<file path="src/rtl/frame_buffer_pkg.sv">
// Shared AXI constants and word/strobe helpers for the frame buffer reader and writer.
// Latency: n/a (constants and combinational functions only).
// Backpressure: n/a.
package frame_buffer_pkg;

    localparam logic [1:0]  BURST_INCR      = 2'b01;
    localparam logic [1:0]  RESP_OKAY       = 2'b00;
    localparam int unsigned MAX_BURST_BEATS = 256;
    localparam int unsigned MAX_STRB_W      = 128;

    typedef enum logic [1:0] {
        S_IDLE,
        S_CALC_BURST,
        S_ADDR,
        S_DATA
    } rd_state_e;

    // Number of bus words needed to carry size bytes; w is a power of two.
    function automatic int unsigned words_from_bytes(input int unsigned size, input int unsigned w);
        return (size / w) + (((size % w) != 0) ? 32'd1 : 32'd0);
    endfunction

    // Byte mask for the final word: low rem bytes, or all w bytes when rem is zero.
    function automatic logic [MAX_STRB_W-1:0] last_strb(input int unsigned rem, input int unsigned w);
        logic [MAX_STRB_W-1:0] m;
        m = '0;
        for (int unsigned i = 0; i < MAX_STRB_W; i++) begin
            if ((i < w) && ((rem == 0) || (i < rem))) begin
                m[i] = 1'b1;
            end
        end
        return m;
    endfunction

endpackage

</file>
<file path="src/rtl/axi4_if.sv">
// AXI4 memory-mapped bundle (all five channels) for the frame buffer memory port.
// Latency: n/a (wires only).
// Backpressure: standard per-channel valid/ready.
interface axi4_if #(
    parameter int ADDR_WIDTH   = 32,
    parameter int DATA_WIDTH   = 64,
    parameter int ID_WIDTH     = 1,
    parameter int AWUSER_WIDTH = 1,
    parameter int WUSER_WIDTH  = 1,
    parameter int ARUSER_WIDTH = 1
);
    logic [ID_WIDTH-1:0]     awid;
    logic [ADDR_WIDTH-1:0]   awaddr;
    logic [7:0]              awlen;
    logic [2:0]              awsize;
    logic [1:0]              awburst;
    logic                    awlock;
    logic [3:0]              awcache;
    logic [2:0]              awprot;
    logic [3:0]              awqos;
    logic [3:0]              awregion;
    logic [AWUSER_WIDTH-1:0] awuser;
    logic                    awvalid;
    logic                    awready;
    logic [DATA_WIDTH-1:0]   wdata;
    logic [DATA_WIDTH/8-1:0] wstrb;
    logic                    wlast;
    logic [WUSER_WIDTH-1:0]  wuser;
    logic                    wvalid;
    logic                    wready;
    logic [ID_WIDTH-1:0]     bid;
    logic [1:0]              bresp;
    logic                    bvalid;
    logic                    bready;
    logic [ID_WIDTH-1:0]     arid;
    logic [ADDR_WIDTH-1:0]   araddr;
    logic [7:0]              arlen;
    logic [2:0]              arsize;
    logic [1:0]              arburst;
    logic                    arlock;
    logic [3:0]              arcache;
    logic [2:0]              arprot;
    logic [3:0]              arqos;
    logic [3:0]              arregion;
    logic [ARUSER_WIDTH-1:0] aruser;
    logic                    arvalid;
    logic                    arready;
    logic [ID_WIDTH-1:0]     rid;
    logic [DATA_WIDTH-1:0]   rdata;
    logic [1:0]              rresp;
    logic                    rlast;
    logic                    rvalid;
    logic                    rready;

    modport master (
        output awid, awaddr, awlen, awsize, awburst, awlock, awcache, awprot, awqos, awregion,
               awuser, awvalid, wdata, wstrb, wlast, wuser, wvalid, bready,
               arid, araddr, arlen, arsize, arburst, arlock, arcache, arprot, arqos, arregion,
               aruser, arvalid, rready,
        input  awready, wready, bid, bresp, bvalid, arready, rid, rdata, rresp, rlast, rvalid
    );
endinterface

</file>
<file path="src/rtl/axi4_stream_if.sv">
// AXI4-Stream bundle between the frame buffer reader and its packet consumer.
// Latency: n/a (wires only).
// Backpressure: tready from the slave stalls the master.
interface axi4_stream_if #(
    parameter int DATA_WIDTH = 64,
    parameter int ID_WIDTH   = 1,
    parameter int DEST_WIDTH = 1,
    parameter int USER_WIDTH = 1
);
    logic                    tvalid;
    logic                    tready;
    logic [DATA_WIDTH-1:0]   tdata;
    logic [DATA_WIDTH/8-1:0] tstrb;
    logic [DATA_WIDTH/8-1:0] tkeep;
    logic                    tlast;
    logic [ID_WIDTH-1:0]     tid;
    logic [DEST_WIDTH-1:0]   tdest;
    logic [USER_WIDTH-1:0]   tuser;

    modport master (output tvalid, tdata, tstrb, tkeep, tlast, tid, tdest, tuser, input tready);
    modport slave  (input tvalid, tdata, tstrb, tkeep, tlast, tid, tdest, tuser, output tready);
endinterface

</file>
<file path="src/rtl/axi4_to_axi4_stream.sv">
// Reads a packet from memory with AXI4 INCR bursts (<=256 beats) and emits it as one AXI4-Stream packet.
// Latency: accept -> arvalid in 2 cycles; tvalid follows rvalid combinationally.
// Backpressure: rready is tready while in the data phase; new requests are held off until idle.
module axi4_to_axi4_stream
    import frame_buffer_pkg::*;
#(
    parameter int DATA_WIDTH         = 64,
    parameter int ADDR_WIDTH         = 32,
    parameter int ID_WIDTH           = 1,
    parameter int AWUSER_WIDTH       = 1,
    parameter int WUSER_WIDTH        = 1,
    parameter int ARUSER_WIDTH       = 1,
    parameter int MAX_PKT_SIZE_B     = 2048,
    parameter int MAX_PKT_SIZE_WIDTH = $clog2(MAX_PKT_SIZE_B)
) (
    input  logic                          clk_i,
    input  logic                          rst_n_i,
    input  logic                          req_valid_i,
    output logic                          req_ready_o,
    input  logic [ADDR_WIDTH-1:0]         addr_i,
    input  logic [MAX_PKT_SIZE_WIDTH-1:0] pkt_size_i,
    output logic                          busy_o,
    output logic                          rresp_err_o,
    axi4_stream_if.master                 pkt_o,
    axi4_if.master                        mem_o
);

    localparam int STRB_W  = DATA_WIDTH / 8;
    localparam int ALIGN   = $clog2(STRB_W);
    localparam int WORDS_W = MAX_PKT_SIZE_WIDTH;

    rd_state_e             state_q;
    logic [WORDS_W-1:0]    words_left_q;
    logic [ALIGN-1:0]      rem_q;
    logic [ADDR_WIDTH-1:0] cur_addr_q;
    logic [ADDR_WIDTH-1:0] araddr_q;
    logic [7:0]            arlen_q;
    logic [7:0]            burst_left_q;
    logic                  arvalid_q;
    logic                  rresp_err_q;

    logic [WORDS_W-1:0]    req_words_d;
    logic [8:0]            burst_len_d;
    logic                  r_hs;
    logic                  in_data;
    logic                  final_word;
    logic [STRB_W-1:0]     final_strb;
    logic                  unused_in;

    assign req_words_d = WORDS_W'(words_from_bytes(32'(pkt_size_i), STRB_W));
    assign burst_len_d = (32'(words_left_q) > MAX_BURST_BEATS) ? 9'(MAX_BURST_BEATS) : 9'(words_left_q);
    assign in_data     = (state_q == S_DATA);
    assign r_hs        = in_data && mem_o.rvalid && pkt_o.tready;
    assign final_word  = in_data && (words_left_q == WORDS_W'(1));
    assign final_strb  = STRB_W'(last_strb(32'(rem_q), STRB_W));

    assign req_ready_o = (state_q == S_IDLE);
    assign busy_o      = (state_q != S_IDLE);
    assign rresp_err_o = rresp_err_q;

    // Stream side is a straight pass-through of R with packet-level sideband.
    assign pkt_o.tvalid = in_data && mem_o.rvalid;
    assign pkt_o.tdata  = mem_o.rdata;
    assign pkt_o.tlast  = final_word;
    assign pkt_o.tstrb  = final_word ? final_strb : '1;
    assign pkt_o.tkeep  = final_word ? final_strb : '1;
    assign pkt_o.tid    = '0;
    assign pkt_o.tdest  = '0;
    assign pkt_o.tuser  = '0;

    // Read channels; the write side is parked.
    assign mem_o.arid     = ID_WIDTH'(0);
    assign mem_o.araddr   = araddr_q;
    assign mem_o.arlen    = arlen_q;
    assign mem_o.arsize   = 3'(ALIGN);
    assign mem_o.arburst  = BURST_INCR;
    assign mem_o.arlock   = 1'b0;
    assign mem_o.arcache  = '0;
    assign mem_o.arprot   = '0;
    assign mem_o.arqos    = '0;
    assign mem_o.arregion = '0;
    assign mem_o.aruser   = ARUSER_WIDTH'(0);
    assign mem_o.arvalid  = arvalid_q;
    assign mem_o.rready   = in_data && pkt_o.tready;

    assign mem_o.awid     = ID_WIDTH'(0);
    assign mem_o.awaddr   = '0;
    assign mem_o.awlen    = '0;
    assign mem_o.awsize   = '0;
    assign mem_o.awburst  = '0;
    assign mem_o.awlock   = 1'b0;
    assign mem_o.awcache  = '0;
    assign mem_o.awprot   = '0;
    assign mem_o.awqos    = '0;
    assign mem_o.awregion = '0;
    assign mem_o.awuser   = AWUSER_WIDTH'(0);
    assign mem_o.awvalid  = 1'b0;
    assign mem_o.wdata    = '0;
    assign mem_o.wstrb    = '0;
    assign mem_o.wlast    = 1'b0;
    assign mem_o.wuser    = WUSER_WIDTH'(0);
    assign mem_o.wvalid   = 1'b0;
    assign mem_o.bready   = 1'b1;

    // rlast is not trusted: the burst end comes from our own beat counter.
    assign unused_in = ^{mem_o.rid, mem_o.rlast, mem_o.awready, mem_o.wready,
                         mem_o.bid, mem_o.bresp, mem_o.bvalid};

    // Request/burst FSM: latch the request, issue one burst at a time, count beats home.
    always_ff @(posedge clk_i) begin
        if (!rst_n_i) begin
            state_q      <= S_IDLE;
            words_left_q <= '0;
            rem_q        <= '0;
            cur_addr_q   <= '0;
            araddr_q     <= '0;
            arlen_q      <= '0;
            burst_left_q <= '0;
            arvalid_q    <= 1'b0;
            rresp_err_q  <= 1'b0;
        end else begin
            rresp_err_q <= r_hs && (mem_o.rresp != RESP_OKAY);
            case (state_q)
                S_IDLE: begin
                    if (req_valid_i) begin
                        words_left_q <= req_words_d;
                        rem_q        <= pkt_size_i[ALIGN-1:0];
                        cur_addr_q   <= addr_i & ~ADDR_WIDTH'(STRB_W - 1);
                        // A zero-byte request is consumed without any bus activity.
                        if (req_words_d != '0) begin
                            state_q <= S_CALC_BURST;
                        end
                    end
                end
                S_CALC_BURST: begin
                    arlen_q      <= 8'(burst_len_d - 9'd1);
                    burst_left_q <= 8'(burst_len_d - 9'd1);
                    araddr_q     <= cur_addr_q;
                    arvalid_q    <= 1'b1;
                    state_q      <= S_ADDR;
                end
                S_ADDR: begin
                    if (mem_o.arready) begin
                        arvalid_q  <= 1'b0;
                        cur_addr_q <= cur_addr_q + ((ADDR_WIDTH'(arlen_q) + ADDR_WIDTH'(1)) << ALIGN);
                        state_q    <= S_DATA;
                    end
                end
                S_DATA: begin
                    if (r_hs) begin
                        words_left_q <= words_left_q - WORDS_W'(1);
                        burst_left_q <= burst_left_q - 8'd1;
                        if (burst_left_q == 8'd0) begin
                            state_q <= (words_left_q == WORDS_W'(1)) ? S_IDLE : S_CALC_BURST;
                        end
                    end
                end
                default: state_q <= S_IDLE;
            endcase
        end
    end

endmodule
</file>
<file path="src/flat_wrapper.sv">
// flat-port wrapper written by rule: the top's interface ports become plain ports
module axi4_to_axi4_stream_flat import frame_buffer_pkg::*;
#(
    parameter int DATA_WIDTH         = 64,
    parameter int ADDR_WIDTH         = 32,
    parameter int ID_WIDTH           = 1,
    parameter int AWUSER_WIDTH       = 1,
    parameter int WUSER_WIDTH        = 1,
    parameter int ARUSER_WIDTH       = 1,
    parameter int MAX_PKT_SIZE_B     = 2048,
    parameter int MAX_PKT_SIZE_WIDTH = $clog2(MAX_PKT_SIZE_B)
)
  (clk_i, rst_n_i, req_valid_i, req_ready_o, addr_i, pkt_size_i, busy_o, rresp_err_o, pkt_o_tvalid, pkt_o_tdata, pkt_o_tstrb, pkt_o_tkeep, pkt_o_tlast, pkt_o_tid, pkt_o_tdest, pkt_o_tuser, pkt_o_tready, mem_o_awid, mem_o_awaddr, mem_o_awlen, mem_o_awsize, mem_o_awburst, mem_o_awlock, mem_o_awcache, mem_o_awprot, mem_o_awqos, mem_o_awregion, mem_o_awuser, mem_o_awvalid, mem_o_wdata, mem_o_wstrb, mem_o_wlast, mem_o_wuser, mem_o_wvalid, mem_o_bready, mem_o_arid, mem_o_araddr, mem_o_arlen, mem_o_arsize, mem_o_arburst, mem_o_arlock, mem_o_arcache, mem_o_arprot, mem_o_arqos, mem_o_arregion, mem_o_aruser, mem_o_arvalid, mem_o_rready, mem_o_awready, mem_o_wready, mem_o_bid, mem_o_bresp, mem_o_bvalid, mem_o_arready, mem_o_rid, mem_o_rdata, mem_o_rresp, mem_o_rlast, mem_o_rvalid);
  axi4_stream_if #(.DATA_WIDTH(DATA_WIDTH), .ID_WIDTH(ID_WIDTH)) pkt_o_i ();
  axi4_if #(.ADDR_WIDTH(ADDR_WIDTH), .DATA_WIDTH(DATA_WIDTH), .ID_WIDTH(ID_WIDTH), .AWUSER_WIDTH(AWUSER_WIDTH), .WUSER_WIDTH(WUSER_WIDTH), .ARUSER_WIDTH(ARUSER_WIDTH)) mem_o_i ();
  input  logic clk_i;
  input  logic rst_n_i;
  input  logic req_valid_i;
  output logic req_ready_o;
  input  logic [ADDR_WIDTH-1:0] addr_i;
  input  logic [MAX_PKT_SIZE_WIDTH-1:0] pkt_size_i;
  output logic busy_o;
  output logic rresp_err_o;
  output wire logic [$bits(pkt_o_i.tvalid)-1:0] pkt_o_tvalid;
  output wire logic [$bits(pkt_o_i.tdata)-1:0] pkt_o_tdata;
  output wire logic [$bits(pkt_o_i.tstrb)-1:0] pkt_o_tstrb;
  output wire logic [$bits(pkt_o_i.tkeep)-1:0] pkt_o_tkeep;
  output wire logic [$bits(pkt_o_i.tlast)-1:0] pkt_o_tlast;
  output wire logic [$bits(pkt_o_i.tid)-1:0] pkt_o_tid;
  output wire logic [$bits(pkt_o_i.tdest)-1:0] pkt_o_tdest;
  output wire logic [$bits(pkt_o_i.tuser)-1:0] pkt_o_tuser;
  input wire logic [$bits(pkt_o_i.tready)-1:0] pkt_o_tready;
  output wire logic [$bits(mem_o_i.awid)-1:0] mem_o_awid;
  output wire logic [$bits(mem_o_i.awaddr)-1:0] mem_o_awaddr;
  output wire logic [$bits(mem_o_i.awlen)-1:0] mem_o_awlen;
  output wire logic [$bits(mem_o_i.awsize)-1:0] mem_o_awsize;
  output wire logic [$bits(mem_o_i.awburst)-1:0] mem_o_awburst;
  output wire logic [$bits(mem_o_i.awlock)-1:0] mem_o_awlock;
  output wire logic [$bits(mem_o_i.awcache)-1:0] mem_o_awcache;
  output wire logic [$bits(mem_o_i.awprot)-1:0] mem_o_awprot;
  output wire logic [$bits(mem_o_i.awqos)-1:0] mem_o_awqos;
  output wire logic [$bits(mem_o_i.awregion)-1:0] mem_o_awregion;
  output wire logic [$bits(mem_o_i.awuser)-1:0] mem_o_awuser;
  output wire logic [$bits(mem_o_i.awvalid)-1:0] mem_o_awvalid;
  output wire logic [$bits(mem_o_i.wdata)-1:0] mem_o_wdata;
  output wire logic [$bits(mem_o_i.wstrb)-1:0] mem_o_wstrb;
  output wire logic [$bits(mem_o_i.wlast)-1:0] mem_o_wlast;
  output wire logic [$bits(mem_o_i.wuser)-1:0] mem_o_wuser;
  output wire logic [$bits(mem_o_i.wvalid)-1:0] mem_o_wvalid;
  output wire logic [$bits(mem_o_i.bready)-1:0] mem_o_bready;
  output wire logic [$bits(mem_o_i.arid)-1:0] mem_o_arid;
  output wire logic [$bits(mem_o_i.araddr)-1:0] mem_o_araddr;
  output wire logic [$bits(mem_o_i.arlen)-1:0] mem_o_arlen;
  output wire logic [$bits(mem_o_i.arsize)-1:0] mem_o_arsize;
  output wire logic [$bits(mem_o_i.arburst)-1:0] mem_o_arburst;
  output wire logic [$bits(mem_o_i.arlock)-1:0] mem_o_arlock;
  output wire logic [$bits(mem_o_i.arcache)-1:0] mem_o_arcache;
  output wire logic [$bits(mem_o_i.arprot)-1:0] mem_o_arprot;
  output wire logic [$bits(mem_o_i.arqos)-1:0] mem_o_arqos;
  output wire logic [$bits(mem_o_i.arregion)-1:0] mem_o_arregion;
  output wire logic [$bits(mem_o_i.aruser)-1:0] mem_o_aruser;
  output wire logic [$bits(mem_o_i.arvalid)-1:0] mem_o_arvalid;
  output wire logic [$bits(mem_o_i.rready)-1:0] mem_o_rready;
  input wire logic [$bits(mem_o_i.awready)-1:0] mem_o_awready;
  input wire logic [$bits(mem_o_i.wready)-1:0] mem_o_wready;
  input wire logic [$bits(mem_o_i.bid)-1:0] mem_o_bid;
  input wire logic [$bits(mem_o_i.bresp)-1:0] mem_o_bresp;
  input wire logic [$bits(mem_o_i.bvalid)-1:0] mem_o_bvalid;
  input wire logic [$bits(mem_o_i.arready)-1:0] mem_o_arready;
  input wire logic [$bits(mem_o_i.rid)-1:0] mem_o_rid;
  input wire logic [$bits(mem_o_i.rdata)-1:0] mem_o_rdata;
  input wire logic [$bits(mem_o_i.rresp)-1:0] mem_o_rresp;
  input wire logic [$bits(mem_o_i.rlast)-1:0] mem_o_rlast;
  input wire logic [$bits(mem_o_i.rvalid)-1:0] mem_o_rvalid;
  assign pkt_o_tvalid = pkt_o_i.tvalid;
  assign pkt_o_tdata = pkt_o_i.tdata;
  assign pkt_o_tstrb = pkt_o_i.tstrb;
  assign pkt_o_tkeep = pkt_o_i.tkeep;
  assign pkt_o_tlast = pkt_o_i.tlast;
  assign pkt_o_tid = pkt_o_i.tid;
  assign pkt_o_tdest = pkt_o_i.tdest;
  assign pkt_o_tuser = pkt_o_i.tuser;
  assign pkt_o_i.tready = pkt_o_tready;
  assign mem_o_awid = mem_o_i.awid;
  assign mem_o_awaddr = mem_o_i.awaddr;
  assign mem_o_awlen = mem_o_i.awlen;
  assign mem_o_awsize = mem_o_i.awsize;
  assign mem_o_awburst = mem_o_i.awburst;
  assign mem_o_awlock = mem_o_i.awlock;
  assign mem_o_awcache = mem_o_i.awcache;
  assign mem_o_awprot = mem_o_i.awprot;
  assign mem_o_awqos = mem_o_i.awqos;
  assign mem_o_awregion = mem_o_i.awregion;
  assign mem_o_awuser = mem_o_i.awuser;
  assign mem_o_awvalid = mem_o_i.awvalid;
  assign mem_o_wdata = mem_o_i.wdata;
  assign mem_o_wstrb = mem_o_i.wstrb;
  assign mem_o_wlast = mem_o_i.wlast;
  assign mem_o_wuser = mem_o_i.wuser;
  assign mem_o_wvalid = mem_o_i.wvalid;
  assign mem_o_bready = mem_o_i.bready;
  assign mem_o_arid = mem_o_i.arid;
  assign mem_o_araddr = mem_o_i.araddr;
  assign mem_o_arlen = mem_o_i.arlen;
  assign mem_o_arsize = mem_o_i.arsize;
  assign mem_o_arburst = mem_o_i.arburst;
  assign mem_o_arlock = mem_o_i.arlock;
  assign mem_o_arcache = mem_o_i.arcache;
  assign mem_o_arprot = mem_o_i.arprot;
  assign mem_o_arqos = mem_o_i.arqos;
  assign mem_o_arregion = mem_o_i.arregion;
  assign mem_o_aruser = mem_o_i.aruser;
  assign mem_o_arvalid = mem_o_i.arvalid;
  assign mem_o_rready = mem_o_i.rready;
  assign mem_o_i.awready = mem_o_awready;
  assign mem_o_i.wready = mem_o_wready;
  assign mem_o_i.bid = mem_o_bid;
  assign mem_o_i.bresp = mem_o_bresp;
  assign mem_o_i.bvalid = mem_o_bvalid;
  assign mem_o_i.arready = mem_o_arready;
  assign mem_o_i.rid = mem_o_rid;
  assign mem_o_i.rdata = mem_o_rdata;
  assign mem_o_i.rresp = mem_o_rresp;
  assign mem_o_i.rlast = mem_o_rlast;
  assign mem_o_i.rvalid = mem_o_rvalid;
  axi4_to_axi4_stream #(.DATA_WIDTH(DATA_WIDTH), .ADDR_WIDTH(ADDR_WIDTH), .ID_WIDTH(ID_WIDTH), .AWUSER_WIDTH(AWUSER_WIDTH), .WUSER_WIDTH(WUSER_WIDTH), .ARUSER_WIDTH(ARUSER_WIDTH), .MAX_PKT_SIZE_B(MAX_PKT_SIZE_B), .MAX_PKT_SIZE_WIDTH(MAX_PKT_SIZE_WIDTH)) u_core (.clk_i(clk_i), .rst_n_i(rst_n_i), .req_valid_i(req_valid_i), .req_ready_o(req_ready_o), .addr_i(addr_i), .pkt_size_i(pkt_size_i), .busy_o(busy_o), .rresp_err_o(rresp_err_o), .pkt_o(pkt_o_i), .mem_o(mem_o_i));
endmodule
</file>
<file path="config.mk">
export PLATFORM = asap7
export DESIGN_NAME = axi4_to_axi4_stream_flat
export DESIGN_NICKNAME = d
export VERILOG_FILES = /design/src/rtl/frame_buffer_pkg.sv /design/src/rtl/axi4_if.sv /design/src/rtl/axi4_stream_if.sv /design/src/rtl/axi4_to_axi4_stream.sv /design/src/flat_wrapper.sv
export SDC_FILE = /design/constraint.sdc
export NUM_CORES = 1
export LEC_CHECK = 0
export ABC_AREA = 1
export BUFFER_PORTS_ARGS = -buffer_cell BUFx2_ASAP7_75t_R
export CAP_MARGIN = 0
export CELL_PAD_IN_SITES_DETAIL_PLACEMENT = 0
export CELL_PAD_IN_SITES_GLOBAL_PLACEMENT = 1
export CORE_ASPECT_RATIO = 1.1
export CORE_UTILIZATION = 37
export CORNER = WC
export DETAILED_ROUTE_END_ITERATION = 16
export GPL_ROUTABILITY_DRIVEN = 0
export PLACE_DENSITY = 0.89
export SLEW_MARGIN = 20
export SYNTH_ARGS = -nofsm -noshare
export SYNTH_HDL_FRONTEND = slang
export SYNTH_SLANG_ARGS = --single-unit
</file>
<file path="constraint.sdc">
# times in ps, capacitances in fF
create_clock -name clk_i -period 1300 [get_ports clk_i]
set_clock_uncertainty 10 [all_clocks]
set_input_delay 130 -clock clk_i [delete_from_list [all_inputs] [get_ports clk_i]]
set_output_delay 130 -clock clk_i [all_outputs]
set_load 5 [all_outputs]
</file>
<file path="asap7_excerpts/config.mk">
# Excerpt of asap7/config.mk
# The design's config.mk overrides what is set with ?=.
export DONT_USE_CELLS          = *x1p*_ASAP7* *xp*_ASAP7*
export DONT_USE_CELLS          += SDF* ICG*
export PLACE_DENSITY ?= 0.60
export MIN_ROUTING_LAYER       ?= M2
export MIN_CLK_ROUTING_LAYER   ?= M4
export MAX_ROUTING_LAYER       ?= M7
</file>
<file path="asap7_excerpts/tech.lef">
# Excerpt of asap7/lef/asap7_tech_1x_201209.lef
LAYER M1
  TYPE ROUTING ;
  DIRECTION VERTICAL ;
  PITCH 0.036 ;
  WIDTH 0.018 ;
END M1
LAYER M2
  TYPE ROUTING ;
  DIRECTION HORIZONTAL ;
  WIDTH 0.018 ;
  PITCH 0.045 0.036 ;
END M2
LAYER M3
  TYPE ROUTING ;
  DIRECTION VERTICAL ;
  PITCH 0.036 ;
  WIDTH 0.018 ;
END M3
LAYER M4
  TYPE ROUTING ;
  DIRECTION HORIZONTAL ;
  PITCH 0.048 ;
  WIDTH 0.024 ;
END M4
LAYER M5
  TYPE ROUTING ;
  DIRECTION VERTICAL ;
  PITCH 0.048 ;
  WIDTH 0.024 ;
END M5
LAYER M6
  TYPE ROUTING ;
  DIRECTION HORIZONTAL ;
  PITCH 0.064 ;
  WIDTH 0.032 ;
END M6
LAYER M7
  TYPE ROUTING ;
  DIRECTION VERTICAL ;
  PITCH 0.064 ;
  WIDTH 0.032 ;
  TYPE ROUTING ;
  DIRECTION VERTICAL ;
END M7
# Excerpt of asap7/lef/asap7sc7p5t_28_R_1x_220121a.lef
SITE asap7sc7p5t
  CLASS CORE ;
  SIZE 0.054 BY 0.270 ;
END asap7sc7p5t
</file>
<file path="asap7_excerpts/setRC.tcl">
# Excerpt of asap7/setRC.tcl
# kohm/um and fF/um, for estimates until the routed wires are extracted.
set_layer_rc -layer M2 -resistance 4.62311E-02 -capacitance 1.84542E-01
set_layer_rc -layer M3 -resistance 3.63251E-02 -capacitance 1.53955E-01
set_layer_rc -layer M4 -resistance 2.03083E-02 -capacitance 1.89434E-01
set_layer_rc -layer M5 -resistance 1.93005E-02 -capacitance 1.71593E-01
set_layer_rc -layer M6 -resistance 1.18619E-02 -capacitance 1.76146E-01
set_layer_rc -layer M7 -resistance 1.25311E-02 -capacitance 1.47030E-01
set_wire_rc -signal -resistance 3.23151E-02 -capacitance 1.73323E-01
set_wire_rc -clock -resistance 5.13971E-02 -capacitance 1.44549E-01
</file>
<file path="asap7_excerpts/cells.lib">
/* Parts of the Liberty data used for synthesis and timing (excerpt, values as in the source). It
   holds, for a selection of cell families, the type with the most instances after synthesis of run
   1. It also covers part of the worst setup path after layout of run 1. Some of that path's arcs
   have their delay table, with only the index points near the path's slews and loads. Where several
   tables fit an arc's edges, the slowest sets its delay; tables that set no delay on this path are
   left out. The other tables are samples, cut to their first index points. All files have the units
   and conditions of the first. Everything else is left out. */
/* asap7/lib/NLDM/asap7sc7p5t_AO_RVT_SS_nldm_211120.lib.gz */
library (asap7sc7p5t_AO_RVT_SS_nldm_211120) {
  delay_model : table_lookup;
  capacitive_load_unit (1,ff);
  leakage_power_unit : "1pW";
  time_unit : "1ps";
  voltage_unit : "1V";
  input_threshold_pct_fall : 50;
  input_threshold_pct_rise : 50;
  nom_temperature : 100;
  nom_voltage : 0.63;
  output_threshold_pct_fall : 50;
  output_threshold_pct_rise : 50;
  slew_lower_threshold_pct_fall : 10;
  slew_lower_threshold_pct_rise : 10;
  slew_upper_threshold_pct_fall : 90;
  slew_upper_threshold_pct_rise : 90;
  operating_conditions (PVT_0P63V_100C) {
    process : 1;
    temperature : 100;
    voltage : 0.63;
  }
  lu_table_template (delay_template_7x7_x1) {
    variable_1 : input_net_transition;
    variable_2 : total_output_net_capacitance;
  }
  cell (AO21x1_ASAP7_75t_R) {
    area : 0.08748;
    leakage_power () {
      value : 1595.57;
    }
    pin (Y) {
      direction : output;
      function : "(A1 * A2) + (B)";
      max_capacitance : 46.08;
      timing () {
        related_pin : "B";
        timing_sense : positive_unate;
        timing_type : combinational;
        when : "(!A1 * A2)";
        cell_rise (delay_template_7x7_x1) {
          index_1 ("10, 20");
          index_2 ("0.72, 1.44, 2.88");
          values ( \
            "21.4816, 26.4092, 35.837", \
            "25.0036, 29.9268, 39.3891" \
          );
        }
      }
    }
    pin (A1) {
      direction : input;
      capacitance : 0.514506;
    }
    pin (A2) {
      direction : input;
      capacitance : 0.528252;
    }
    pin (B) {
      direction : input;
      capacitance : 0.529141;
    }
  }
}
/* asap7/lib/NLDM/asap7sc7p5t_INVBUF_RVT_SS_nldm_220122.lib.gz */
library (asap7sc7p5t_INVBUF_RVT_SS_nldm_211120) {
  lu_table_template (delay_template_7x7_x1) {
    variable_1 : input_net_transition;
    variable_2 : total_output_net_capacitance;
  }
  power_lut_template (power_template_7x7_x1) {
    variable_1 : input_transition_time;
    variable_2 : total_output_net_capacitance;
  }
  cell (BUFx2_ASAP7_75t_R) {
    area : 0.0729;
    leakage_power () {
      value : 1885.9;
    }
    pin (Y) {
      direction : output;
      function : "A";
      max_capacitance : 92.16;
      internal_power () {
        related_pin : "A";
        rise_power (power_template_7x7_x1) {
          index_1 ("5, 10, 20");
          index_2 ("1.44, 2.88");
          values ( \
            "0.136934, 0.143171", \
            "0.135041, 0.141069", \
            "0.130876, 0.135984" \
          );
        }
      }
    }
    pin (A) {
      direction : input;
      capacitance : 0.5065;
    }
  }
  cell (INVx1_ASAP7_75t_R) {
    area : 0.04374;
    leakage_power () {
      value : 707.158;
    }
    pin (Y) {
      direction : output;
      function : "!A";
      max_capacitance : 46.08;
      timing () {
        related_pin : "A";
        timing_sense : negative_unate;
        timing_type : combinational;
        cell_rise (delay_template_7x7_x1) {
          index_1 ("40, 80, 160, 320");
          index_2 ("2.88, 5.76");
          values ( \
            "36.9058, 55.3468", \
            "49.924, 70.5385", \
            "67.3146, 96.2208", \
            "89.6068, 130.32" \
          );
        }
      }
    }
    pin (A) {
      direction : input;
      capacitance : 0.578766;
    }
  }
}
/* asap7/lib/NLDM/asap7sc7p5t_OA_RVT_SS_nldm_211120.lib.gz */
library (asap7sc7p5t_OA_RVT_SS_nldm_211120) {
  cell (OA21x2_ASAP7_75t_R) {
    area : 0.10206;
    leakage_power () {
      value : 2495.68;
    }
    pin (Y) {
      direction : output;
      function : "(A1 * B) + (A2 * B)";
      max_capacitance : 92.16;
    }
    pin (A1) {
      direction : input;
      capacitance : 0.513005;
    }
    pin (A2) {
      direction : input;
      capacitance : 0.542924;
    }
    pin (B) {
      direction : input;
      capacitance : 0.531608;
    }
  }
}
/* asap7/lib/NLDM/asap7sc7p5t_SEQ_RVT_SS_nldm_220123.lib */
library (asap7sc7p5t_SEQ_RVT_SS_nldm_220123) {
  lu_table_template (delay_template_7x7) {
    variable_1 : input_net_transition;
    variable_2 : total_output_net_capacitance;
  }
  power_lut_template (passive_power_template_7x1) {
    variable_1 : input_transition_time;
  }
  cell (DFFHQNx1_ASAP7_75t_R) {
    area : 0.2916;
    leakage_power () {
      value : 3148.24;
    }
    pin (QN) {
      direction : output;
      function : "IQN";
      max_capacitance : 46.08;
      timing () {
        related_pin : "CLK";
        timing_sense : non_unate;
        timing_type : rising_edge;
        cell_fall (delay_template_7x7) {
          index_1 ("20, 40, 80");
          index_2 ("2.88, 5.76, 11.52");
          values ( \
            "95.7604, 114.813, 145.952", \
            "102.591, 121.647, 152.842", \
            "113.216, 132.27, 163.476" \
          );
        }
      }
    }
    pin (CLK) {
      direction : input;
      capacitance : 0.446638;
      internal_power () {
        when : "(!D * !QN)";
        fall_power (passive_power_template_7x1) {
          index_1 ("5, 10, 20");
          values ( \
            "0.451302, 0.449199, 0.445102" \
          );
        }
      }
    }
    pin (D) {
      direction : input;
      capacitance : 0.524726;
    }
    ff (IQN,IQNN) {
      clocked_on : "CLK";
      next_state : "!D";
    }
  }
}
/* asap7/lib/NLDM/asap7sc7p5t_SIMPLE_RVT_SS_nldm_211120.lib.gz */
library (asap7sc7p5t_SIMPLE_RVT_SS_nldm_211120) {
  lu_table_template (delay_template_7x7_x1) {
    variable_1 : input_net_transition;
    variable_2 : total_output_net_capacitance;
  }
  cell (AND2x2_ASAP7_75t_R) {
    area : 0.08748;
    pin (Y) {
      direction : output;
      function : "(A * B)";
      max_capacitance : 92.16;
      timing () {
        related_pin : "B";
        timing_sense : positive_unate;
        timing_type : combinational;
        cell_fall (delay_template_7x7_x1) {
          index_1 ("10, 20, 40, 80");
          index_2 ("1.44, 2.88");
          values ( \
            "30.1334, 34.8366", \
            "33.7086, 38.4094", \
            "40.9098, 45.5245", \
            "52.0512, 57.0897" \
          );
        }
      }
    }
    pin (A) {
      direction : input;
      capacitance : 0.447496;
    }
    pin (B) {
      direction : input;
      capacitance : 0.490388;
    }
  }
  cell (NOR2x1_ASAP7_75t_R) {
    area : 0.08748;
    pin (Y) {
      direction : output;
      function : "(!A * !B)";
      max_capacitance : 46.08;
      timing () {
        related_pin : "B";
        timing_sense : negative_unate;
        timing_type : combinational;
        cell_rise (delay_template_7x7_x1) {
          index_1 ("20, 40, 80");
          index_2 ("1.44, 2.88, 5.76");
          values ( \
            "21.2471, 30.6211, 48.9933", \
            "26.8619, 36.9603, 55.316", \
            "33.7926, 47.462, 68.3238" \
          );
        }
      }
    }
    pin (A) {
      direction : input;
      capacitance : 0.940205;
    }
    pin (B) {
      direction : input;
      capacitance : 0.955654;
    }
  }
}
</file>
# --- Cells and area after synthesis of run 1, for the excerpt's cell types ---
synth_cells_by_type:
  columns: ["cell", "count", "total_area_um2"]
  rows:
  - ["BUFx2", 282, 20.558]
  - ["OA21x2", 113, 11.533]
  - ["INVx1", 111, 4.855]
  - ["DFFHQNx1", 92, 26.827]
  - ["AO21x1", 53, 4.636]
  - ["NOR2x1", 39, 3.412]
  - ["AND2x2", 32, 2.799]
  - ["other types (27)", 269, 31.624]
  - ["total", 991, 106.244]

# --- Slew, load and delay along the final worst setup path of run 1 ---
# With extracted wires. A load is pins plus wire; the timer also models wire resistance, so a delay can differ from the table's value at that load.
layout_launch:
  kind: "register -> output"
  launch_clk_at_ps: 98.1
layout_path_arcs:
  columns: ["cell", "pins", "edge_in_out", "input_wire_delay_ps", "input_slew_ps", "load_cap_fF", "arc_delay_ps"]
  rows:
  - ["DFFHQNx1", "CLK -> QN", "rise -> fall", 0.0, 44.9, 8.14, 135.0]
  - ["INVx1", "A -> Y", "fall -> rise", 1.6, 109.2, 4.35, 68.1]
  - ["AND5x1", "A -> Y", "rise -> rise", 0.4, 89.7, 0.99, 73.4]
  - ["NAND2x1", "B -> Y", "rise -> fall", 0.1, 29.8, 2.42, 24.7]
  - ["NOR2x1", "B -> Y", "fall -> rise", 0.3, 30.9, 1.88, 27.2]
  - ["AND2x2", "B -> Y", "rise -> rise", 0.1, 52.1, 1.51, 42.2]
  - ["AO21x1", "B -> Y", "rise -> rise", 0.1, 19.8, 1.60, 30.9]
  - ["INVx1", "A -> Y", "rise -> fall", 0.1, 30.4, 1.77, 22.2]
  - ["AO21x1", "B -> Y", "fall -> fall", 0.2, 25.1, 1.81, 42.8]
  - ["AND2x2", "B -> Y", "fall -> fall", 0.1, 26.4, 1.36, 35.7]
  - ["BUFx2", "A -> Y", "fall -> fall", 0.1, 14.9, 5.22, 41.9]
layout_capture:
  arrival_time_ps: 645.7
  t_required_ps: 1160.0
  path_slack_ps: 514.3

==> results of run 1 <==
## state kept, by name, indices dropped and copies added (netlist names)
| signal | flops |
|---|---|
| u_core.mem_o.arvalid | 1 |
| u_core.burst_left_q | 8 |
| u_core.rresp_err_o | 1 |
| u_core.state_q | 2 |
| u_core.rem_q | 3 |
| u_core.words_left_q | 11 |
| u_core.mem_o.araddr | 29 |
| u_core.cur_addr_q | 29 |
| u_core.mem_o.arlen | 8 |
## critical path, cell delays in order, from the launching register on
cell      delay (ps)
DFFHQNx1         135
INVx1             68
AND5x1            73
NAND2x1           25
NOR2x1            27
AND2x2            42
AO21x1            31
INVx1             22
AO21x1            43
AND2x2            36
BUFx2             42
## layout make-up
class                      count  area share [%]
inverter                     116            4.90
clock inverter                 5           0.398
tie                          171            7.04
tap                          130            3.57
sequential                    92            25.3
clock buffer                  11            1.08
multi-input combinational    496            50.1
timing repair buffer         111            7.62
## through the flow
step | power (mW) | hold WS [ps] | cell area [um2]
floorplan | 0.361 | 81.9 | 114
global placement | 0.377 | 86.4 | 105
detailed placement | 0.378 | 86.6 | 105
CTS | 0.414 | 48.5 | 106
global route | 0.429 | 45.5 | 106
finish | 0.412 | 50.5 | 106
## metal layers
layer  track usage, %  share of wire (%)
M7                  0                  0
M6              0.215               0.14
M5               3.52                8.1
M4               3.08                 12
M3               14.0                 45
M2               14.6                 35
## kinds of logic after synthesis
logic type | count (synthesis) | share of synthesized area [%]
buffers and inverters | 401 | 24.5
AOI/OAI and AO/OA | 274 | 27.7
and+or+nand+nor | 194 | 18.2
DFF | 92 | 25.3
xor gates and xnor gates | 25 | 3.77
adders and majority gates | 3 | 0.508
other | 2 | 0.0823
## cell usage in the layout (no fill, tap or decap), drive strengths merged
| cell type | synthesis | final |
|---|---|---|
| OA21 | 113 | 113 |
| NOR3 | 4 | 4 |
| AND2 | 34 | 34 |
| TIELO | 1 | 165 |
| NAND3 | 13 | 13 |
| FA | 2 | 2 |
| AND5 | 8 | 8 |
| MAJ | 1 | 1 |
| AND4 | 5 | 5 |
| OAI22 | 2 | 2 |
| OAI21 | 38 | 38 |
| OR4 | 3 | 3 |
| TIEHI | 1 | 6 |
| NAND2 | 50 | 50 |
| BUF | 285 | 122 |
| INV | 116 | 121 |
| DFFHQN | 92 | 92 |
| AOI211 | 4 | 4 |
| XOR2 | 18 | 18 |
| AO221 | 2 | 2 |
| AO21 | 53 | 53 |
| AND3 | 19 | 19 |
| NOR2 | 43 | 43 |
| AOI21 | 51 | 51 |
| OR3 | 15 | 15 |
| XNOR2 | 7 | 7 |
| AOI221 | 3 | 3 |
| OA211 | 8 | 8 |
## power breakdown
part	internal, mW	switching [mW]
logic	0.0989	0.144
clock network	0.0135	0.0241
registers	0.110	0.0206
## worst max-delay path by stage
stage	from	endpoint	cells after the start
after floorplan	u_core.state_q[0]	pkt_o_tstrb[6]	11
after global routing	u_core.state_q[0]	pkt_o_tstrb[6]	10
after CTS	u_core.state_q[0]	pkt_o_tstrb[6]	10
after detailed placement	u_core.mem_o.arlen[0]	u_core.cur_addr_q[31]	12
after global placement	u_core.state_q[1]	u_core.words_left_q[4]	7
final	u_core.state_q[0]	pkt_o_tstrb[6]	10
==> impl_metrics.tcl, run 1 <==
set metrics [dict create \
    clk_transition_reported_paths_ps 46 \
    post_cts_hold_buffer_count 0 \
    r2r-end "u_core.words_left_q[4]" \
    yosysMostFrequentCell "BUFx2" \
    tritoncts "done" \
    critical_path_arrival_ps 646 \
    synth.top_cells.by_count "282 x BUFx2, 113 x OA21x2, 111 x INVx1, 92 x DFFHQNx1, 53 x AO21x1" \
    finalSetupTns_ps 0 \
    row_count 65 \
    post_detailed_route_wirelength_per_cell_um 1.94 \
    rsz_0062_raised_after_global_routing "false" \
    clock_latency_ps 99 \
    hold_path.class "input port to register" \
    netlist.area_leader.share_pct 25.3 \
    hold_end "u_core.cur_addr_q[19]" \
    maxSlewHeadroom_pct 27.8 \
    detail_route.first_pass.iterations 4 \
    place_inst 1116 \
    tightestPinTransition_ps 231 \
    design.portCount 416 \
    first_iter_violations 140 \
    detail_route.vias_per_cell 6.42 \
    timing.critical_path.required_ps 1160 \
    setup_viol 0 \
    post_cts.repair.setup_buffers 0 \
    numCtsBuffers 9 \
    utilization_pct 37.6 \
    worst-r2r-cell-count 7 \
    slew_violations 0 \
    grt_pass1_vias 7057 \
    initial_core_utilization_pct 37.6 \
    wl_m2_um 766 \
    instances_no_fill 1132 \
    die_h_um 19.8 \
    startpoint_type_of_the_worst_setup_path "register" \
    ctsHtreeMaxLevel 3 \
    outcome "finished, final reports clean" \
    synth-seq-cells 92 \
    dp_slack_ps 613 \
    die_width_um 18.2 \
    globalRoute.totalOverflow 0 \
    ff2ff_setup_slack_ps 605 \
    grt_max_degree 40 \
    path_class "register to output port" \
    async_reset_ff_share_pct 0 \
    tritoncts_num_sinks 92 \
    first_pass_grt_wire_length_um 3340 \
    finalWirelength_um 2200 \
    r2r-start "u_core.state_q[1]" \
    cts-resized-gates 0 \
    gr-usage-all-layers_pct 7.19 \
    io_buffers 105 \
    antenna_diode_count 0 \
    clock_path_buffers 2 \
    m4_wirelength_um 255 \
    finalHoldViolations 0 \
    ant_nets 0 \
    multi_input_comb_area_um2 53.3 \
    power.density_mw_per_mm2 3880 \
    detailedPlacementHpwl_um 1730 \
    floorplan.die_area_um2 359 \
    vdd_drop_max_v 0.00139 \
    path_max_fanout 10 \
    final_worst_path_period_share_pct 60.4 \
    nNetsFinal 1122 \
    ys_warn_count 1 \
    wl_m3_um 997 \
    final.setup.worst_slack_ps 514 \
    n_fill_cell 1457 \
    flow.area_growth_from_synthesis_pct 0 \
    syn_inst 991 \
    avg_inst_size_synth_um2 0.107 \
    fmax_ghz 1.27 \
    yosysUniqueCellTypes 34 \
    route.detailed.drc 0 \
    regArea_um2 26.8 \
    mappedNetlistArea_um2 106 \
    cts.root.buffer_cell "BUFx4" \
    num_vias 7262 \
    timing.critical_path.to_type "output port" \
    timing.hold.worst_path_depth 3 \
    synth.area.top_cells "DFFHQNx1 25%, BUFx2 19%, OA21x2 11%" \
    max_cap_violations 0 \
    synth_flop_cell "DFFHQNx1" \
    post_route_cells_drive_above_1_share_pct 32.5 \
    core_um2 282 \
    synth-seq-area-share_pct 25.3 \
    hold_start "addr_i[19]" \
    power.static_leakage_nw 1180 \
    fin_crit_ps 786 \
    cell_type_with_the_highest_aggregate_area_in_the_netlist "DFFHQNx1" \
]
(Power assumes the default switching activity.)
==> inputs of run 2 (changes only) <==
--- a/config.mk
+++ b/config.mk
@@ -5,17 +5,17 @@
 export SDC_FILE = /design/constraint.sdc
 export NUM_CORES = 1
 export LEC_CHECK = 0
-export ABC_AREA = 1
+export ABC_AREA = 0
 export BUFFER_PORTS_ARGS = -buffer_cell BUFx2_ASAP7_75t_R
 export CAP_MARGIN = 0
 export CELL_PAD_IN_SITES_DETAIL_PLACEMENT = 0
 export CELL_PAD_IN_SITES_GLOBAL_PLACEMENT = 1
 export CORE_ASPECT_RATIO = 1.1
-export CORE_UTILIZATION = 37
+export CORE_UTILIZATION = 31
 export CORNER = WC
 export DETAILED_ROUTE_END_ITERATION = 16
 export GPL_ROUTABILITY_DRIVEN = 0
-export PLACE_DENSITY = 0.89
+export PLACE_DENSITY = 0.8
 export SLEW_MARGIN = 20
 export SYNTH_ARGS = -nofsm -noshare
 export SYNTH_HDL_FRONTEND = slang
==> constraint.sdc (replaced) <==
# times in ps, capacitances in fF
create_clock -name clk_i -period 700 [get_ports clk_i]
set_clock_uncertainty 10 [all_clocks]
set_input_delay 70 -clock clk_i [delete_from_list [all_inputs] [get_ports clk_i]]
set_output_delay 70 -clock clk_i [all_outputs]
set_load 5 [all_outputs]
==> run 2 against run 1 <==
Non-clock buffer count is 27 higher. Synthesized cell count increased by 1.6%. Sequential cell count did not move. Utilization fell by 6.3 points. Critical path type is now register to register. Critical endpoint is now u_core.cur_addr_q[11]. Largest power group unchanged.
==> impl_metrics.tcl, run 2 <==
set metrics [dict create \
    outcome "finished, final reports clean" \
    post_detailed_route_wirelength_per_cell_um 2.15 \
    post_route_cells_drive_above_1_share_pct 36.1 \
    critical_path_arrival_ps 755 \
    die_width_um 19.7 \
    final_worst_path_period_share_pct 98.0 \
    detail_route.vias_per_cell 6.78 \
    timing.critical_path.to_type "register" \
    synth-compound-area-share_pct 20.7 \
    clk_transition_reported_paths_ps 45 \
    post_synth_fa_ha_maj_area_fraction_pct 0.503 \
    row_count 71 \
    timing.critical_path.from "u_core.mem_o.arlen[0]" \
    fin_crit_ps 686 \
    design.portCount 416 \
    cts.root.buffer_cell "BUFx4" \
    synth-seq-cells 92 \
    hold_start "mem_o_rresp[1]" \
    synth-seq-area-share_pct 25.0 \
    grt_pass1_vias 7079 \
    cell_type_with_the_highest_aggregate_area_in_the_netlist "DFFHQNx1" \
    n_fill_cell 1659 \
    maxSlewHeadroom_pct 35.9 \
    mappedNetlistArea_um2 107 \
    path_class "register to register" \
    yosysUniqueCellTypes 36 \
    nNetsFinal 1104 \
    flow.area_growth_from_synthesis_pct -0.965 \
    clock_path_buffers 2 \
    setup_viol 0 \
    first_pass_grt_wire_length_um 3580 \
    tightestPinTransition_ps 205 \
    multi_input_comb_area_um2 51.6 \
    power.static_leakage_nw 1220 \
    numCtsBuffers 9 \
    finalHoldViolations 0 \
    globalRoute.totalOverflow 0 \
    die_h_um 21.5 \
    detail_route.first_pass.iterations 4 \
    finalWirelength_um 2420 \
    max_cap_violations 0 \
    r2r-end "u_core.cur_addr_q[11]" \
    ant_nets 0 \
    async_reset_ff_share_pct 0 \
    timing.hold.worst_path_depth 2 \
    vdd_drop_max_v 0.00198 \
    mostFrequentLayoutCell "TIELOx1" \
    dp_slack_ps -0.469 \
    slew_violations 0 \
    crit_path_max_incr_delay_ps 96 \
    yosysMostFrequentCell "BUFx2" \
    worst-r2r-cell-count 12 \
    route.detailed.drc 0 \
    syn_inst 1007 \
    cp_cell_sequence "XNOR2x2 > FAx1 > INVx1 > BUFx2 > OR4x1 > AO32x1 > AO221x1 > AO221x1 > AND5x1 > OR4x1 > XNOR2x2 > OA21x2" \
    avg_inst_size_synth_um2 0.107 \
    clock_latency_ps 99 \
    hold_end "u_core.rresp_err_o" \
    num_vias 7623 \
    timing.critical_path.required_ps 770 \
    r2r-start "u_core.mem_o.arlen[0]" \
    dominant_combinational_cell_family_by_area_after_synthesis "buffers and inverters" \
    initial_core_utilization_pct 31.6 \
    synth.area.top_cells "DFFHQNx1 25%, BUFx2 23%, OA211x2 7.4%" \
    cp_top_family "compound AO/OA/AOI/OAI gates" \
    ctsHtreeMaxLevel 3 \
    grt_max_degree 52 \
    synth.top_cells.by_count "342 x BUFx2, 92 x DFFHQNx1, 79 x INVx1, 68 x OA211x2, 54 x OR3x1" \
    tritoncts "done" \
    startpoint_type_of_the_worst_setup_path "register" \
    first_iter_violations 204 \
    tritoncts_num_sinks 92 \
    critPathBufInv 2 \
    floorplan.die_area_um2 425 \
    ff2ff_setup_slack_ps 14 \
    critical_path.slowest_cell "DFFHQNx1" \
    post_synth_xor_area_fraction_pct 5.86 \
    gr-usage-all-layers_pct 6.59 \
    detailedPlacementHpwl_um 1850 \
    final.setup.worst_slack_ps 14.3 \
    hold_path.class "input port to register" \
    regArea_um2 26.8 \
    io_buffers 105 \
    final_cell_mix "165 x TIELOx1, 134 x BUFx2, 91 x DFFHQNx1" \
    path_max_fanout 3 \
    power.density_mw_per_mm2 6950 \
    synth_simple_gate_area_share_pct 21.0 \
    core_um2 340 \
    fmax_ghz 1.46 \
    ys_warn_count 1 \
    netlist.area_leader.share_pct 25.0 \
    antenna_diode_count 0 \
    rsz_0062_raised_after_global_routing "true" \
    synth_flop_cell "DFFHQNx1" \
    finalSetupTns_ps 0 \
]
-- run 2: area by class of cell --
class                           instances  area share [%]
Clock buffer                           13            1.87
Tie cell                              171            7.04
Sequential cell                        92            25.3
Clock inverter                          2           0.425
Inverter                               79            3.27
Tap cell                              142            3.90
Multi-Input combinational cell        488            48.6
Timing Repair Buffer                  138            9.70
-- run 2: metal layers --
| layer | wire length [um] | global-route usage [%] | share of wire, % |
|---|---|---|---|
| M2 | 901 | 14.4 | 37 |
| M3 | 1060 | 12.3 | 44 |
| M4 | 316 | 3.42 | 13 |
| M5 | 136 | 2.12 | 5.6 |
| M6 | 2 | 0.193 | 0.083 |
| M7 | 0 | 0 | 0 |
-- run 2: metrics by stage --
stage	utilization (%)	cell area (um2)	total power [mW]	cells	hold WS [ps]
finish	31.3	106	0.738	1125	6.37
global route	31.3	106	0.770	1125	0.150
CTS	31.1	106	0.740	1120	4.29
detailed placement	30.4	103	0.652	1104	83.9
global placement	30.4	103	0.650	1104	83.8
floorplan	-	115	0.640	1176	80.0
-- run 2: cells by family (layout without fill, tap and decap cells) --
kind of cell / after synthesis / in the layout
AND/OR/NAND/NOR: 250 / 250
other: 2 / 171
XOR/XNOR: 39 / 39
flip-flops: 92 / 92
AO/OA/AOI/OAI: 196 / 196
buffers and inverters: 425 / 232
adder cells (fa/ha/maj): 3 / 3
-- run 2: repair_timing --
item / in CTS / in global routing
endpoints found under the setup margin: 3 / 16
gates cloned: 0 / 1
resized for setup: 1 / 4
hold buffers: 1 / 1
endpoints found under the hold margin: 1 / 1
pin swaps: 0 / 1
setup buffers: 0 / 3
-- run 2: how the worst max path moves through the flow --
stage,end,cells after the start
6_report,u_core.cur_addr_q[11],12
5_1_grt,u_core.cur_addr_q[29],13
4_1_cts,u_core.cur_addr_q[18],13
3_5_place_dp,u_core.cur_addr_q[18],13
3_3_place_gp,u_core.cur_addr_q[20],13
2_1_floorplan,u_core.cur_addr_q[29],13
-- run 2: where the power goes --
group	internal [mW]	switching (mW)
sequential	0.195	0.0384
combinational	0.186	0.227
clock	0.0455	0.0448
